==> src/rtl/shift_capture_pkg.sv <==
// Shared definitions for the shift/capture controller that sits behind the
// RF-in synchroniser FSM.
//   state_e       : controller FSM encoding (S_IDLE .. S_RELEASE)
//   *_DEF         : default parameter values
//   clog2()       : ceiling log2, used to size the bit counter
package shift_capture_pkg;

   typedef enum logic [2:0] {
      S_IDLE    = 3'd0,
      S_DELAY   = 3'd1,
      S_SHIFT   = 3'd2,
      S_DONE    = 3'd3,
      S_RELEASE = 3'd4
   } state_e;

   localparam int DATA_W_DEF      = 8;
   localparam int START_DLY_DEF   = 2;
   localparam int REL_TIMEOUT_DEF = 4;
   localparam int CNT8_W          = 8;

   function automatic int clog2(input int v);
      int r;
      r = 0;
      for (int i = 0; i < 31; i++) begin
         if ((1 << i) < v) r = i + 1;
      end
      return r;
   endfunction

endpackage

==> src/rtl/shift_capture_sreg.sv <==
// MSB-first serial-to-parallel shift register with a saturating bit counter.
//   clk_i, rst_i  : clock, synchronous active-high reset
//   en_i          : shift this cycle (high for the whole window)
//   sdin_i        : serial data bit
//   word_nxt_o    : register contents including this cycle's bit
//   done_o        : this cycle samples the last bit of the window
// The counter clears whenever en_i is low, so every window starts at bit 0.
module shift_capture_sreg
   import shift_capture_pkg::*;
#(
   parameter int WIN   = 8,
   parameter int CNT_W = 4
) (
   input  logic           clk_i,
   input  logic           rst_i,
   input  logic           en_i,
   input  logic           sdin_i,
   output logic [WIN-1:0] word_nxt_o,
   output logic           done_o
);

   localparam logic [CNT_W-1:0] CNT_LAST = CNT_W'(WIN - 1);

   logic [WIN-1:0]   shreg_q, shreg_d;
   logic [CNT_W-1:0] cnt_q, cnt_d;

   assign word_nxt_o = {shreg_q[WIN-2:0], sdin_i};
   assign done_o     = en_i && (cnt_q == CNT_LAST);

   always_comb begin
      shreg_d = shreg_q;
      cnt_d   = '0;
      if (en_i) begin
         shreg_d = word_nxt_o;
         cnt_d   = (cnt_q == '1) ? cnt_q : cnt_q + 1'b1;
      end
   end

   always_ff @(posedge clk_i) begin
      if (rst_i) begin
         shreg_q <= '0;
         cnt_q   <= '0;
      end else begin
         shreg_q <= shreg_d;
         cnt_q   <= cnt_d;
      end
   end

endmodule

==> src/rtl/shift_capture_ctrl.sv <==
// Shift/capture controller downstream of the RF-in synchroniser.
// On a rising edge of the synchroniser state it waits START_DLY cycles, opens
// the sh_en window, shifts sdin into a word (MSB first) and presents it with a
// one-cycle data_valid. The falling edge of sh_en releases the synchroniser;
// if it stays ACTIVE for REL_TIMEOUT cycles a one-cycle fsm_rst is issued.
//   clk_i, rst_i   : clock, synchronous active-high reset
//   sync_state_i   : synchroniser state (0 IDLE, 1 ACTIVE)
//   sdin_i         : serial data, sampled while sh_en_o=1
//   sh_en_o        : shift window, fed back to the synchroniser
//   fsm_rst_o      : one-cycle forced release of the synchroniser
//   data_out_o     : last captured word
//   data_valid_o   : one-cycle strobe with a new data_out_o
//   abort_o        : one-cycle pulse when a window is abandoned
//   busy_o         : controller not idle
//   parity_err_o   : only with SHIFT_CAPTURE_PARITY_EN; window grows by one
//                    even-parity bit, flag valid with data_valid_o
// All outputs are registered from the next-state decode, so they line up
// with the state they describe.
module shift_capture_ctrl
   import shift_capture_pkg::*;
#(
   parameter int DATA_W      = DATA_W_DEF,
   parameter int START_DLY   = START_DLY_DEF,
   parameter int REL_TIMEOUT = REL_TIMEOUT_DEF
) (
   input  logic              clk_i,
   input  logic              rst_i,
   input  logic              sync_state_i,
   input  logic              sdin_i,
   output logic              sh_en_o,
   output logic              fsm_rst_o,
   output logic [DATA_W-1:0] data_out_o,
   output logic              data_valid_o,
   output logic              abort_o,
   output logic              busy_o
`ifdef SHIFT_CAPTURE_PARITY_EN
   ,
   output logic              parity_err_o
`endif
);

`ifdef SHIFT_CAPTURE_PARITY_EN
   localparam int WIN = DATA_W + 1;
`else
   localparam int WIN = DATA_W;
`endif
   localparam int CNT_W = clog2(DATA_W + 1);
   localparam logic [CNT8_W-1:0] DLY_LOAD = CNT8_W'(START_DLY > 0 ? START_DLY - 1 : 0);
   localparam logic [CNT8_W-1:0] TO_LAST  = CNT8_W'(REL_TIMEOUT - 1);

   state_e              state_q, state_d;
   logic                sync_prev_q, sync_prev_d;
   logic [CNT8_W-1:0]   dly_cnt_q, dly_cnt_d;
   logic [CNT8_W-1:0]   to_cnt_q, to_cnt_d, to_inc;
   logic [DATA_W-1:0]   data_out_q, data_out_d;
   logic                sh_en_q, fsm_rst_q, fsm_rst_d;
   logic                valid_q, valid_d, abort_q, abort_d, busy_q;
   logic                start;
   logic [WIN-1:0]      word_nxt;
   logic                last_bit;
   logic [DATA_W-1:0]   cap_word;
`ifdef SHIFT_CAPTURE_PARITY_EN
   logic                perr_q, perr_d;
`endif

   shift_capture_sreg #(
      .WIN   (WIN),
      .CNT_W (CNT_W)
   ) u_sreg (
      .clk_i      (clk_i),
      .rst_i      (rst_i),
      .en_i       (state_q == S_SHIFT),
      .sdin_i     (sdin_i),
      .word_nxt_o (word_nxt),
      .done_o     (last_bit)
   );

   // The parity bit arrives last, so it sits in the LSB of the window.
`ifdef SHIFT_CAPTURE_PARITY_EN
   assign cap_word = word_nxt[WIN-1:1];
`else
   assign cap_word = word_nxt;
`endif

   assign start  = sync_state_i & ~sync_prev_q;
   assign to_inc = (to_cnt_q == '1) ? to_cnt_q : to_cnt_q + 1'b1;

   always_comb begin
      state_d     = state_q;
      sync_prev_d = sync_state_i;
      dly_cnt_d   = dly_cnt_q;
      to_cnt_d    = to_cnt_q;
      data_out_d  = data_out_q;
      fsm_rst_d   = 1'b0;
      valid_d     = 1'b0;
      abort_d     = 1'b0;
`ifdef SHIFT_CAPTURE_PARITY_EN
      perr_d      = perr_q;
`endif
      case (state_q)
         S_IDLE: begin
            if (start) begin
               if (START_DLY == 0) begin
                  state_d = S_SHIFT;
               end else begin
                  state_d   = S_DELAY;
                  dly_cnt_d = DLY_LOAD;
               end
            end
         end
         S_DELAY: begin
            // losing the synchroniser wins over an expiring count
            if (!sync_state_i) begin
               state_d = S_IDLE;
               abort_d = 1'b1;
            end else if (dly_cnt_q == '0) begin
               state_d = S_SHIFT;
            end else begin
               dly_cnt_d = dly_cnt_q - 1'b1;
            end
         end
         S_SHIFT: begin
            // the last bit completes even if the synchroniser already dropped
            if (last_bit) begin
               state_d    = S_DONE;
               data_out_d = cap_word;
               valid_d    = 1'b1;
`ifdef SHIFT_CAPTURE_PARITY_EN
               perr_d     = ^word_nxt;
`endif
            end else if (!sync_state_i) begin
               state_d = S_IDLE;
               abort_d = 1'b1;
            end
         end
         S_DONE: begin
            state_d  = S_RELEASE;
            to_cnt_d = '0;
         end
         S_RELEASE: begin
            if (!sync_state_i) begin
               state_d = S_IDLE;
            end else begin
               to_cnt_d = to_inc;
               if (to_inc >= TO_LAST) begin
                  fsm_rst_d   = 1'b1;
                  state_d     = S_IDLE;
                  // the level is still high: do not let IDLE see it as a new edge
                  sync_prev_d = 1'b1;
               end
            end
         end
         default: state_d = S_IDLE;
      endcase
   end

   always_ff @(posedge clk_i) begin
      if (rst_i) begin
         state_q     <= S_IDLE;
         sync_prev_q <= 1'b0;
         dly_cnt_q   <= '0;
         to_cnt_q    <= '0;
         data_out_q  <= '0;
         sh_en_q     <= 1'b0;
         fsm_rst_q   <= 1'b0;
         valid_q     <= 1'b0;
         abort_q     <= 1'b0;
         busy_q      <= 1'b0;
`ifdef SHIFT_CAPTURE_PARITY_EN
         perr_q      <= 1'b0;
`endif
      end else begin
         state_q     <= state_d;
         sync_prev_q <= sync_prev_d;
         dly_cnt_q   <= dly_cnt_d;
         to_cnt_q    <= to_cnt_d;
         data_out_q  <= data_out_d;
         sh_en_q     <= (state_d == S_SHIFT);
         fsm_rst_q   <= fsm_rst_d;
         valid_q     <= valid_d;
         abort_q     <= abort_d;
         busy_q      <= (state_d != S_IDLE);
`ifdef SHIFT_CAPTURE_PARITY_EN
         perr_q      <= perr_d;
`endif
      end
   end

   assign sh_en_o      = sh_en_q;
   assign fsm_rst_o    = fsm_rst_q;
   assign data_out_o   = data_out_q;
   assign data_valid_o = valid_q;
   assign abort_o      = abort_q;
   assign busy_o       = busy_q;
`ifdef SHIFT_CAPTURE_PARITY_EN
   assign parity_err_o = perr_q;
`endif

endmodule
==> config.mk <==
export PLATFORM = ihp-sg13g2
export DESIGN_NAME = shift_capture_ctrl
export DESIGN_NICKNAME = d
export VERILOG_FILES = /design/src/rtl/shift_capture_pkg.sv /design/src/rtl/shift_capture_sreg.sv /design/src/rtl/shift_capture_ctrl.sv
export SDC_FILE = /design/constraint.sdc
export NUM_CORES = 1
export LEC_CHECK = 0
export BUFFER_PORTS_ARGS = -buffer_cell sg13g2_buf_4
export CAP_MARGIN = 5
export CORE_MARGIN = 20
export CORE_UTILIZATION = 35
export DETAILED_ROUTE_END_ITERATION = 8
export GPL_TIMING_DRIVEN = 0
export PLACE_DENSITY = 0.57
export SYNTH_ARGS = -nofsm -noshare
export SYNTH_HDL_FRONTEND = slang
export SYNTH_SLANG_ARGS = --single-unit
==> constraint.sdc <==
create_clock -name clk_i -period 1.05 [get_ports clk_i]
set_input_delay 0.21 -clock clk_i [delete_from_list [all_inputs] [get_ports clk_i]]
set_output_delay 0.21 -clock clk_i [all_outputs]
set_load 0.01 [all_outputs]
## Word level (Yosys, flattened, before mapping)

Cells that the tools add are included.

- Add/subtract/negate cells: 3
- $lt $le $gt $ge: 1
- Equality and inequality tests: 12
- Mux-type cells: 22
- Bitwise logic cells: 5
- Reduce and logical (&&, ||, !) cells: 11

Operators with widths:

| operator | count |
|---|---|
| two-way mux 8 bit | 5 |
| one-hot mux 8 bit (2 select lines) | 2 |
| two-way mux 3 bit | 7 |
| one-hot mux 3 bit (5 select lines) | 1 |
| equality test 3 x 2 -> 1 bit, second input constant | 3 |
| adder 8 x 1 -> 8 bit, second input constant | 1 |
| equality test 8 bit, second input constant | 1 |
| greater-or-equal comparator 8 x 2 -> 1 bit, second input constant | 1 |
| logical NOT 8 bit | 1 |
| != test 2 bit, second input constant | 4 |
| subtractor 8 x 1 -> 8 bit, second input constant | 1 |
| two-way mux 1 bit | 6 |
| adder 4 x 1 -> 4 bit, second input constant | 1 |
| equality test 4 x 3 -> 1 bit, second input constant | 1 |
| equality test 4 bit, second input constant | 1 |
| NOT 1 bit | 4 |
| AND reduction 2 bit | 2 |
| AND reduction 4 bit | 1 |
| nonzero test 2 bit | 2 |
| equality test 3 x 1 -> 1 bit, second input constant | 1 |
| equality test 3 bit, second input constant | 1 |
| logical NOT 3 bit | 1 |
| nonzero test 3 bit | 1 |
| OR reduction 3 bit | 1 |
| other kinds (4) | 4 |

- Register bits: 44
- Input port bits: 4
- Output and inout bits: 13
- Logic and storage cells: 66

## Longest topological paths before layout

Gate-level depths: netlist (run 1).

- Depth after elaboration: 7
- Gate-level depth with buffers: 6
- Depth with buffers taken out: 5

## Modules after synthesis

A second synthesis (run 1) with hierarchy kept.

- Cell total of the unflattened synthesis: 252
- Area total of the unflattened synthesis: 4173.0 µm²

Modules (own cells, without submodules):

| module | times used | cells each | area an instance (µm²) | sequential area each (µm²) |
|---|---|---|---|---|
| shift_capture_ctrl | 1 | 201 | 3258.6 | 1616.6 |
| shift_capture_sreg | 1 | 51 | 914.5 | 538.9 |

## Worst setup path before layout (run 1)

No wires, ideal clock.

- Kind: flip-flop to flip-flop
- Start point: reg dly_cnt_q[3]
- End point: reg busy_q (netlist: busy_o)
- Data arrival time: 0.848 ns
- Required time: 0.924 ns
- Setup slack: 0.076 ns
- Stages on the path, launching flop included: 6
- Period minus slack after synthesis: 0.974 ns
- Cells stage by stage: dfrbpq_1 -> nor4_2 -> nand3_1 -> a221oi_1 -> or2_1 -> nand3b_1

- Longest elaborated chain between the ends: 5

RTL lines:

| item | RTL line | RTL |
|---|---|---|
| start, declared | shift_capture_ctrl.sv:53 | `logic [CNT8_W-1:0] dly_cnt_q, dly_cnt_d;` |
| start signal, assigned | shift_capture_ctrl.sv:175 | `dly_cnt_q <= dly_cnt_d;` |
| logical NOT 8 bit | shift_capture_ctrl.sv:116 | `end else if (dly_cnt_q == '0) begin` |
| two-way mux 3 bit | shift_capture_ctrl.sv:116 |  |
| two-way mux 3 bit | shift_capture_ctrl.sv:113 | `if (!sync_state_i) begin` |
| one-hot mux 3 bit (5 select lines) | shift_capture_ctrl.sv:100 | `case (state_q)` |
| nonzero test 3 bit | shift_capture_ctrl.sv:182 | `busy_q <= (state_d != S_IDLE);` |
| end signal, assigned | shift_capture_ctrl.sv:182 |  |
| end, declared | shift_capture_ctrl.sv:57 | `logic valid_q, valid_d, abort_q, abort_d, busy_q;` |

No other way between the ends.
A chain may end at the register's enable or synchronous reset.

## Final worst setup path (run 1)

- Start point: reg dly_cnt_q[0]
- End point: reg busy_q (netlist: busy_o)

Same word-level chain as after synthesis.

==> summary.md, run 1 <==
| Metric | Value |
|---|---|
| Status | complete, but fails checks |
| Failing checks | negative setup slack |
| Clk Latency, worst-skew pair | ~230 ps |
| #FFs+latches synth | 44 |
| DR WL Metal4 | 95 um |
| DP Wirelength | roughly 4900 um |
| Post-Syn Instances | between 200 and 250 |
| Die area | roughly 21000 um^2 |
| Largest cells by area after synthesis | dfrbpq_1 56%, nand2_1 8.5%, a21oi_1 8.1%, o21ai_1 5.0%, nor2_1 3.2% |
| Number of global-route vias before repair | 1814 |
| Actual slew at the worst max-slew pin | around 230 ps |
| R2R Setup Slk | -6 ps |
| Minimum clock period | 1060 ps |
| Core Util, Final | 0.475 |
| CTS H-tree lvls | 3 |
| Worst Skew | roughly 5.4 ps |
| Die Wd | approximately 140 um |
| ANT cells | 0 |
| Non-Filler Instances | around 340 |
| IO Pins | 17 |
| Max-fanout violation count | 0 |
| Core Rows | 26 |
| Root buffer cell | buf_4 |
| Synth cell types | 28 |
| First-pass detailed-route iteration total | 4 |
| DRT iter0 DRCs | 94 |
| # fillers | 640 |
| Max Clk Rate | between 900 and 1000 MHz |
| Detail-routed via count per cell | between 5 and 6 |
| Syn Area/Cell | 16.2 um^2 |
| Highest routed layer | Metal4 |
| Crit path launch type | flop |
| Final worst setup slack | -6.44 ps |
| Multi-input logic area | around 1600 um^2 |
| Final wirelength | between 6000 and 7000 um |
| WS Path Type | flop to flop |
| GP Congestion | approximately 0.49 |
| CP Cell Sequence | nor3_2 > nand3_1 > a221oi_1 > or2_1 > nand3b_1 |
| Synthesis-to-finish area growth | 27.0% |
| RSZ-0062 raised after global routing | true |
| Most common cell in the synthesized netlist | nand2_1 |
| Slew HR | 0.910 |
| Layout net count | 340 |
| Max-cap violation count | 0 |
| Metal3 wire len | just under 3000 um |
| Via Count | about 1800 |
| Crit end category | flop |
| Synth top cells by count | 45 x nand2_1, 44 x dfrbpq_1, 34 x a21oi_1, 21 x o21ai_1, 17 x nor2_1 |
| Port bufs | 16 |
| Worst slack, placed | -334 ps |
| Well Taps | 0 |
| Final worst-path cycle share | 1.01 |
| Wire per inst | around 20 um |
| DP Cell Count | just over 300 |
| DRT antenna net count | 0 |
| Pleak | 352 nW |
| Buf/Inv on CP | 0 |
| Overall Global Routing Usage | 0.0447 |
| Crit Reg-Reg Startpoint | dly_cnt_q[0] |
| Initial antenna violation count | 0 |
| Final setup viols | 1 |
| HP Class | input pin to flop |
| Sequential fraction of the synthesis area | 0.563 |
| Required time worst endpoint | around 1200 ps |
| Syn. warnings | 1 |
| Synth area leader | dfrbpq_1 |
| Num Clock Sinks | 44 |
| First-pass GRT wire length | ~11000 um |
| Share of layout cells above drive strength 1 | 0.183 |
| Hold Path Sink | abort_o |
| FF-to-FF End | busy_o |
| Post-synth top area share | 0.563 |
| Final hold slack | ~140 ps |
| Total gr overflow | 0 |
| VDD IR max | around 0.005 V |
| Final instance area | 4860 um^2 |
| Hold depth | 2 |
| Worst-path clk slew | 40 ps |
| Core ar. | 10200 um^2 |
| Inserted Clock Buffers | 9 |
| Largest delay share family, worst path | simple AND/OR/NAND/NOR gates |
| Critical path's largest stage delay | 210 ps |
| DRC | 0 |
| Arr. time, crit path | about 1200 ps |
| Slew Viols, Final | 0 |
| Hold Path Origin | sync_state_i |
| Netlist Area Pre-Place | 3830 um^2 |
| Post-synth top flop | dfrbpq_1 |
| Final Hold Viols | 0 |
| Power Dens Cells | 654 nW/um^2 |
| Slowest cell on the critical path | dfrbpq_2 |
| Max clock buf depth | 2 |
| Initial Utilization | 0.374 |
| Chip height | approximately 140 um |
| Sequential standard cell area | 2180 um^2 |
| Post-DP Area | roughly 4400 um^2 |
| Worst R2R Path Depth | 5 |
| WL Metal2 | between 3000 and 4000 um |
| CTS tree | done |
| Worst-path maximum fanout | 5 |
| Pin count of the biggest net entering global routing | 9 |
routing by layer:
| metal | vias to the layer above | global-route usage |
|---|---|---|
| Metal1 | 1003 | - |
| Metal3 | 17 | 0.0723 |
| Metal5 | - | 0 |
| Metal4 | 0 | 0 |
| Metal2 | 739 | 0.111 |
kinds of logic after synthesis:
kind of cell / count (synthesis) / synth area share
other cells: 1 / 0.00190
flops: 44 / 0.563
compound gates: 58 / 0.141
simple gates: 114 / 0.260
mux: 1 / 0.00474
buf+inv: 18 / 0.0294
cells in the final DEF (no fill, tap or decap), drive strengths merged:
cell type  Yosys  final
buf            6     61
and4           1      1
nand2b         4      4
mux2           1      1
a22oi          1      1
nor3           7      7
tiehi          1     44
or3            1      1
dfrbpq        44     44
nor4           3      3
a221oi         2      2
inv           12     16
a21oi         34     34
nand2         46     46
nor2b          6      6
nand4          4      4
nor2          19     19
nand3         11     11
o21ai         21     21
and3           4      4
and2           6      6
or2            1      1
nand3b         1      1
stage by stage:
step / TNS, ps / total power [mW]
floorplan: 0 / 2.43
global placement: -1440 / 2.47
detailed placement: -5540 / 2.47
CTS: -10.8 / 3.20
global route: -461 / 3.29
finish: -6.44 / 3.18
flip-flops by register name, indices dropped and copies added, names as in the netlist:
| register | cells |
|---|---|
| data_out_o | 8 |
| u_sreg.shreg_q | 7 |
| sync_prev_q | 1 |
| fsm_rst_o | 1 |
| u_sreg.cnt_q | 4 |
| dly_cnt_q | 8 |
| busy_o | 1 |
| to_cnt_q | 8 |
| state_q | 3 |
| data_valid_o | 1 |
| abort_o | 1 |
| sh_en_o | 1 |
worst max-delay path by stage:
stage                                to          from  cells after the start
after floorplan                  busy_o  dly_cnt_q[3]                      5
after global placement           busy_o    state_q[2]                      5
after detailed placement  data_out_o[3]    state_q[0]                      8
after CTS                        busy_o  dly_cnt_q[0]                      5
after global routing             busy_o  dly_cnt_q[4]                      5
final                            busy_o  dly_cnt_q[0]                      5
power breakdown:
group	total (mW)	switching, mW	internal (mW)
clock network	0.703	0.376	0.326
registers	2.30	0.0110	2.29
logic	0.175	0.105	0.0703
final cells by class:
type / instances / area share
Buffer: 5 / 0.00821
Multi-Input combinational cell: 173 / 0.327
Inverter: 12 / 0.0134
Tie cell: 44 / 0.0657
Clock inverter: 4 / 0.00448
Timing Repair Buffer: 47 / 0.107
Sequential cell: 44 / 0.448
Clock buffer: 9 / 0.0269
what timing repair did:
item / 4_1_cts / 5_1_grt
setup buffers: 12 / 11
hold endpoints to repair: 0 / 0
gates resized for setup: 19 / 16
endpoints found under the setup margin: 37 / 30
hold buffers: 0 / 0
pin swaps: 9 / 13
No activity file was read; power rests on OpenSTA's default activity.
==> run 2, diff against run 1 <==
--- a/config.mk
+++ b/config.mk
@@ -9,9 +9,11 @@
 export CAP_MARGIN = 5
 export CORE_MARGIN = 20
 export CORE_UTILIZATION = 35
+export CTS_BUF_LIST = sg13g2_buf_4 sg13g2_buf_8
 export DETAILED_ROUTE_END_ITERATION = 8
 export GPL_TIMING_DRIVEN = 0
 export PLACE_DENSITY = 0.57
 export SYNTH_ARGS = -nofsm -noshare
 export SYNTH_HDL_FRONTEND = slang
 export SYNTH_SLANG_ARGS = --single-unit
+export TNS_END_PERCENT = 30
==> summary.md, run 2 (synthesis results as in run 1) <==
| Metric | Value |
|---|---|
| Int Power | 2.69 mW (about the same) |
| Slew Viols, Final | 0 (unchanged) |
| Max Clk Rate | 956 MHz (+1.0%) |
| Crit end category | flop |
| Clk Latency, worst-skew pair | 230 ps (about the same) |
| HP Class | input pin to flop |
| Total gr overflow | 0 (unchanged) |
| Core ar. | 10200 um^2 (unchanged) |
| Gate power share | 0.056 (about the same) |
| Num Clock Sinks | 44 (unchanged) |
| Non-Filler Instances | 339 (+0.30%) |
| CTS H-tree lvls | 3 (unchanged) |
| Die area | 20900 um^2 (unchanged) |
| Arr. time, crit path | 1140 ps (-30 ps) |
| Max-cap violation count | 0 (unchanged) |
| Share of layout cells above drive strength 1 | 0.177 (-0.00644) |
| CTS tree | done |
| # fillers | 638 (-0.31%) |
| Worst-path maximum fanout | 8 (+3) |
| Status | finished, final reports clean |
| DRC | 0 (unchanged) |
| Chip height | 145 um (unchanged) |
| Reported net switching power | 0.491 mW (-0.25%) |
| Wire per inst | 19.4 um (-0.79%) |
| DP Cell Count | 303 (unchanged) |
| Actual slew at the worst max-slew pin | 234 ps (+6.85 ps) |
| IO Pins | 17 (unchanged) |
| Initial antenna violation count | 0 (unchanged) |
| DRT antenna net count | 0 (unchanged) |
| Post-DP Area | 4430 um^2 (unchanged) |
| Most common cell after layout, fill and taps aside | tiehi |
| Minimum clock period | 1050 ps (-10.8 ps) |
| Via Count | 1762 (+0.17%) |
| Synthesis-to-finish area growth | 27.0% (about the same) |
| Overall Global Routing Usage | 0.0446 (-0.000142) |
| DP Wirelength | 4860 um (unchanged) |
| Power Dens Cells | 654 nW/um^2 (about the same) |
| Crit path launch type | flop |
| First-pass detailed-route iteration total | 4 (unchanged) |
| Pin count of the biggest net entering global routing | 9 (unchanged) |
| Well Taps | 0 (unchanged) |
| Commonest cells after routing, fill and taps aside | 44 x tiehi, 43 x nand2_1, 36 x dfrbpq_1 |
| Pleak | 352 nW (+0.12%) |
| Flop pwr share | 0.723 (about the same) |
| Post-CTS Hold Buffers | 0 (unchanged) |
| Worst Skew | 5.31 ps (-0.0689 ps) |
| Core Rows | 26 (unchanged) |
| DRT iter0 DRCs | 87 (-7.4%) |
| ANT cells | 0 (unchanged) |
| Inserted Clock Buffers | 9 (unchanged) |
| Initial Utilization | 0.374 (unchanged) |
| Clk pwr share | 0.221 (about the same) |
| Detail-routed via count per cell | 5.20 (-0.12%) |
| VDD IR max | 0.00488 V (about the same) |
| Max-fanout violation count | 0 (unchanged) |
| Slew HR | 0.907 (-0.00273) |
| Worst-path clk slew | 40 ps (about the same) |
| Layout net count | 341 (+0.29%) |
| Number of global-route vias before repair | 1815 (+0.055%) |
| Final instance area | 4860 um^2 (about the same) |
| Final wirelength | 6580 um (-0.50%) |
| Final Hold Viols | 0 (unchanged) |
| GP Congestion | 0.486 (unchanged) |
| Max clock buf depth | 2 (unchanged) |
| Root buffer cell | buf_4 |
| First-pass GRT wire length | 10700 um (-0.27%) |
| Die Wd | 145 um (unchanged) |
| Final worst-path cycle share | 0.996 (-0.0103) |
| RSZ-0062 raised after global routing | true |
| Final setup viols | 0 (-1) |
| Required time worst endpoint | 1140 ps (-20 ps) |
| Core Util, Final | 0.475 (about the same) |
| Switching share of power | 0.155 (-0.000396) |
| Port bufs | 16 (unchanged) |
| Tot Pwr | 3.18 mW (about the same) |
| WS Path Type | flop to flop |
run 2: final cells by class:
| cell class | count | area (um^2) | share of cell area |
|---|---|---|---|
| Timing Repair Buffer | 48 | 528 | 0.109 |
| Tie cell | 44 | 319 | 0.0657 |
| Clock inverter | 4 | 21.8 | 0.00448 |
| Clock buffer | 9 | 131 | 0.0269 |
| Inverter | 12 | 65.3 | 0.0134 |
| Sequential cell | 44 | 2170 | 0.446 |
| Buffer | 5 | 39.9 | 0.00821 |
| Multi-Input combinational cell | 173 | 1590 | 0.326 |
run 2: metal layers:
| layer | wire length [um] | up-vias | global-route usage | part of all wire |
|---|---|---|---|---|
| Metal5 | 0 | - | 0 | 0 |
| Metal2 | 3590 | 745 | 0.111 | 0.55 |
| Metal3 | 2950 | 11 | 0.0723 | 0.45 |
| Metal1 | - | 1006 | - | - |
| Metal4 | 43 | 0 | 0 | 0.0065 |
run 2: power groups by stage:
| stage | Clock (mW) | Sequential, mW | Combinational (mW) |
|---|---|---|---|
| floorplan | 0 | 2.32 | 0.102 |
| global placement | 0 | 2.33 | 0.141 |
| detailed placement | 0 | 2.33 | 0.148 |
| CTS | 0.740 | 2.29 | 0.163 |
| global route | 0.800 | 2.30 | 0.199 |
| finish | 0.702 | 2.30 | 0.179 |
run 2: worst paths after layout:
| path | cells after the start | startpoint | end | slack (ps) |
|---|---|---|---|---|
| worst max register to register | 6 | state_q[0] | dly_cnt_q[5] | 4 |
| worst min-delay path | 2 | sync_state_i | abort_o | 140 |
| worst min register to register | 1 | u_sreg.cnt_q[0] | u_sreg.cnt_q[0] | 300 |
| worst max-delay path | 6 | state_q[0] | dly_cnt_q[5] | 4 |
run 2: metrics by stage:
step / TNS [ps] / hold WS (ps) / worst slack, ps
5_1_grt: -516 / 127 / -91.2
3_3_place_gp: -1440 / 290 / -195
2_1_floorplan: 0 / 268 / 75.8
6_report: 0 / 139 / 4.35
3_5_place_dp: -5540 / 293 / -334
4_1_cts: -78.5 / 131 / -27.8
run 2: worst max-delay path, stage by stage, from the launching register on:
cell	delay (ps)
dfrbpq_2	210
buf_2	110
buf_8	90
and3_2	140
and2_2	120
nand2_1	80
a221oi_1	160
run 2: what timing repair did:
item | in CTS | in global routing
pin swaps | 8 | 15
gates resized for setup | 15 | 18
setup buffers | 12 | 12
hold endpoints to repair | 0 | 0
endpoints found under the setup margin | 37 | 30
==> run 3, diff against run 2 <==
--- a/config.mk
+++ b/config.mk
@@ -12,6 +12,7 @@
 export CTS_BUF_LIST = sg13g2_buf_4 sg13g2_buf_8
 export DETAILED_ROUTE_END_ITERATION = 8
 export GPL_TIMING_DRIVEN = 0
+export MAX_ROUTING_LAYER = Metal4
 export PLACE_DENSITY = 0.57
 export SYNTH_ARGS = -nofsm -noshare
 export SYNTH_HDL_FRONTEND = slang
==> summary.md, run 3 (synthesis results as in run 1) <==
| Metric | Value |
|---|---|
| Hold Path Origin | sync_state_i |
| Power Dens Cells | 654 nW/um^2 (about the same) |
| Metal2 usage | 0.110 (-0.000437) |
| Max-cap violation count | 0 (unchanged) |
| Grt Metal3 use | 0.0724 (+0.000165) |
| Die Wd | 145 um (unchanged) |
| Metal4 GRT Util | 0 (unchanged) |
| Die area | 20900 um^2 (unchanged) |
| Most common cell after layout, fill and taps aside | tiehi |
| WS Path Type | flop to flop |
| Worst-path maximum fanout | 3 (-5) |
| Max-fanout violation count | 0 (unchanged) |
| VDD IR max | 0.00488 V (about the same) |
| Root buffer cell | buf_4 |
| Max clock buf depth | 2 (unchanged) |
| Clk Latency, worst-skew pair | 230 ps (about the same) |
| Inserted Clock Buffers | 9 (unchanged) |
| Crit end category | flop |
| Gate power share | 0.056 (about the same) |
| Int Power | 2.69 mW (about the same) |
| Num Clock Sinks | 44 (unchanged) |
| Worst-path clk slew | 40 ps (about the same) |
| Final setup viols | 0 (unchanged) |
| Worst R2R Path Depth | 5 (-1) |
| Layout net count | 341 (unchanged) |
| Clk pwr share | 0.220 (about the same) |
| Max Clk Rate | 959 MHz (+0.31%) |
| Number of global-route vias before repair | 1828 (+0.72%) |
| Slew Viols, Final | 0 (unchanged) |
| Reported net switching power | 0.489 mW (-0.51%) |
| Final worst-path cycle share | 0.993 (-0.00304) |
| Busiest layer in global routing | Metal2 |
| Core Rows | 26 (unchanged) |
| Via Count | 1769 (+0.40%) |
| Critical path's largest stage delay | 200 ps (about the same) |
| First-pass detailed-route iteration total | 4 (unchanged) |
| Crit path launch type | flop |
| Worst Skew | 4.64 ps (-0.668 ps) |
| Total gr overflow | 0 (unchanged) |
| Initial Utilization | 0.374 (unchanged) |
| Final wirelength | 6580 um (unchanged) |
| ANT cells | 0 (unchanged) |
| HP Class | input pin to flop |
| Overall Global Routing Usage | 0.0620 (+0.0174) |
| CTS tree | done |
| Synthesis-to-finish area growth | 26.9% |
| Pleak | 352 nW (about the same) |
| # fillers | 640 (+0.31%) |
| Slew HR | 0.906 (about the same) |
| RSZ-0062 raised after global routing | true |
| Hold Path Sink | abort_o |
| DRC | 0 (unchanged) |
| Initial antenna violation count | 0 (unchanged) |
| Wire per inst | 19.4 um (unchanged) |
| CP Cell Sequence | nor4_2 > nand3_1 > a221oi_1 > or2_1 > nand3b_1 |
| GP Congestion | 0.597 (+23%) |
| Minimum clock period | 1040 ps (-3.19 ps) |
| Post-CTS Hold Buffers | 0 (unchanged) |
| Final Hold Viols | 0 (unchanged) |
| Core ar. | 10200 um^2 (unchanged) |
| Flop pwr share | 0.724 (about the same) |
| Actual slew at the worst max-slew pin | 236 ps (+2.23 ps) |
| Final worst setup slack | 7.54 ps (+3.19 ps) |
| First-pass GRT wire length | 10700 um (about the same) |
| DRT antenna net count | 0 (unchanged) |
| Required time worst endpoint | 1160 ps (+20 ps) |
| Switching share of power | 0.154 (-0.000662) |
| Port bufs | 16 (unchanged) |
| Slowest cell on the critical path | dfrbpq_2 |
| Hold depth | 2 (unchanged) |
| Well Taps | 0 (unchanged) |
| Commonest cells after routing, fill and taps aside | 44 x tiehi, 43 x nand2_1, 36 x dfrbpq_1 |
| DP Wirelength | 4860 um (unchanged) |
| Pin count of the biggest net entering global routing | 9 (unchanged) |
| Post-DP Area | 4430 um^2 (unchanged) |
| CTS H-tree lvls | 3 (unchanged) |
| Detail-routed via count per cell | 5.22 (+0.40%) |
| IO Pins | 17 (unchanged) |
| Status | finished, final reports clean |
| DRT iter0 DRCs | 82 (-5.7%) |
| Critical Path Start | dly_cnt_q[3] |
| Share of layout cells above drive strength 1 | 0.174 (-0.00295) |
| Arr. time, crit path | 1160 ps (+20 ps) |
| FF-to-FF End | busy_o |
| Final instance area | 4860 um^2 (-0.11%) |
| Worst slack, placed | -334 ps (unchanged) |
| R2R Setup Slk | 8 ps (about the same) |
| Crit Reg-Reg Startpoint | dly_cnt_q[3] |
| Chip height | 145 um (unchanged) |
## run 3: cell types whose count changed in the layout (fill, tap and decap cells not counted)
cell      change
nand2b_1      +1
nand2b_2      -1
## run 3: metrics by stage
stage               total power, mW  TNS (ps)   util  hold slack, ps  instances
global route                   3.29      -516  0.474             127        339
CTS                            3.20     -78.5  0.462             131        328
finish                         3.18         0  0.474             139        339
global placement               2.47     -1440  0.427             290        295
floorplan                      2.43         0      -             268        279
detailed placement             2.47     -5540  0.433             293        303
## run 3: what timing repair did
action,4_1_cts,5_1_grt
endpoints found under the setup margin,37,30
pin swaps,8,15
gates cloned,0,0
setup buffers,12,12
gates resized for setup,15,17
endpoints found under the hold margin,0,0
## run 3: how the worst max path moves through the flow
stage                                to  slack (ps)  depth (start not counted)
after global placement           busy_o        -190                          5
after CTS                  dly_cnt_q[3]         -30                          6
after global routing             busy_o         -90                          5
after detailed placement  data_out_o[3]        -330                          8
final                            busy_o           8                          5
after floorplan                  busy_o          80                          5
## run 3: layout make-up
class / count / area, um^2 / area share
Clock inverter: 4 / 21.8 / 0.00448
Buffer: 5 / 39.9 / 0.00822
Timing Repair Buffer: 48 / 528 / 0.109
Sequential cell: 44 / 2170 / 0.447
Clock buffer: 9 / 131 / 0.0269
Multi-Input combinational cell: 173 / 1580 / 0.326
Inverter: 12 / 65.3 / 0.0134
Tie cell: 44 / 319 / 0.0657
## run 3: metal layers
layer | routed length (um) | up-vias
Metal5 | 0 | -
Metal4 | 59 | 0
Metal3 | 2960 | 13
Metal2 | 3570 | 751
Metal1 | - | 1005
## run 3: critical path, delay by kind of cell (launching register included)
family	cells	cell delay, ps
compound gates	1	200
simple gates	4	520
flops	1	200
## run 3: power groups by stage
stage / Combinational [mW] / Clock [mW] / Sequential [mW]
after CTS: 0.163 / 0.740 / 2.29
after floorplan: 0.102 / 0 / 2.32
final: 0.178 / 0.699 / 2.30
after detailed placement: 0.148 / 0 / 2.33
after global routing: 0.199 / 0.798 / 2.30
after global placement: 0.141 / 0 / 2.33
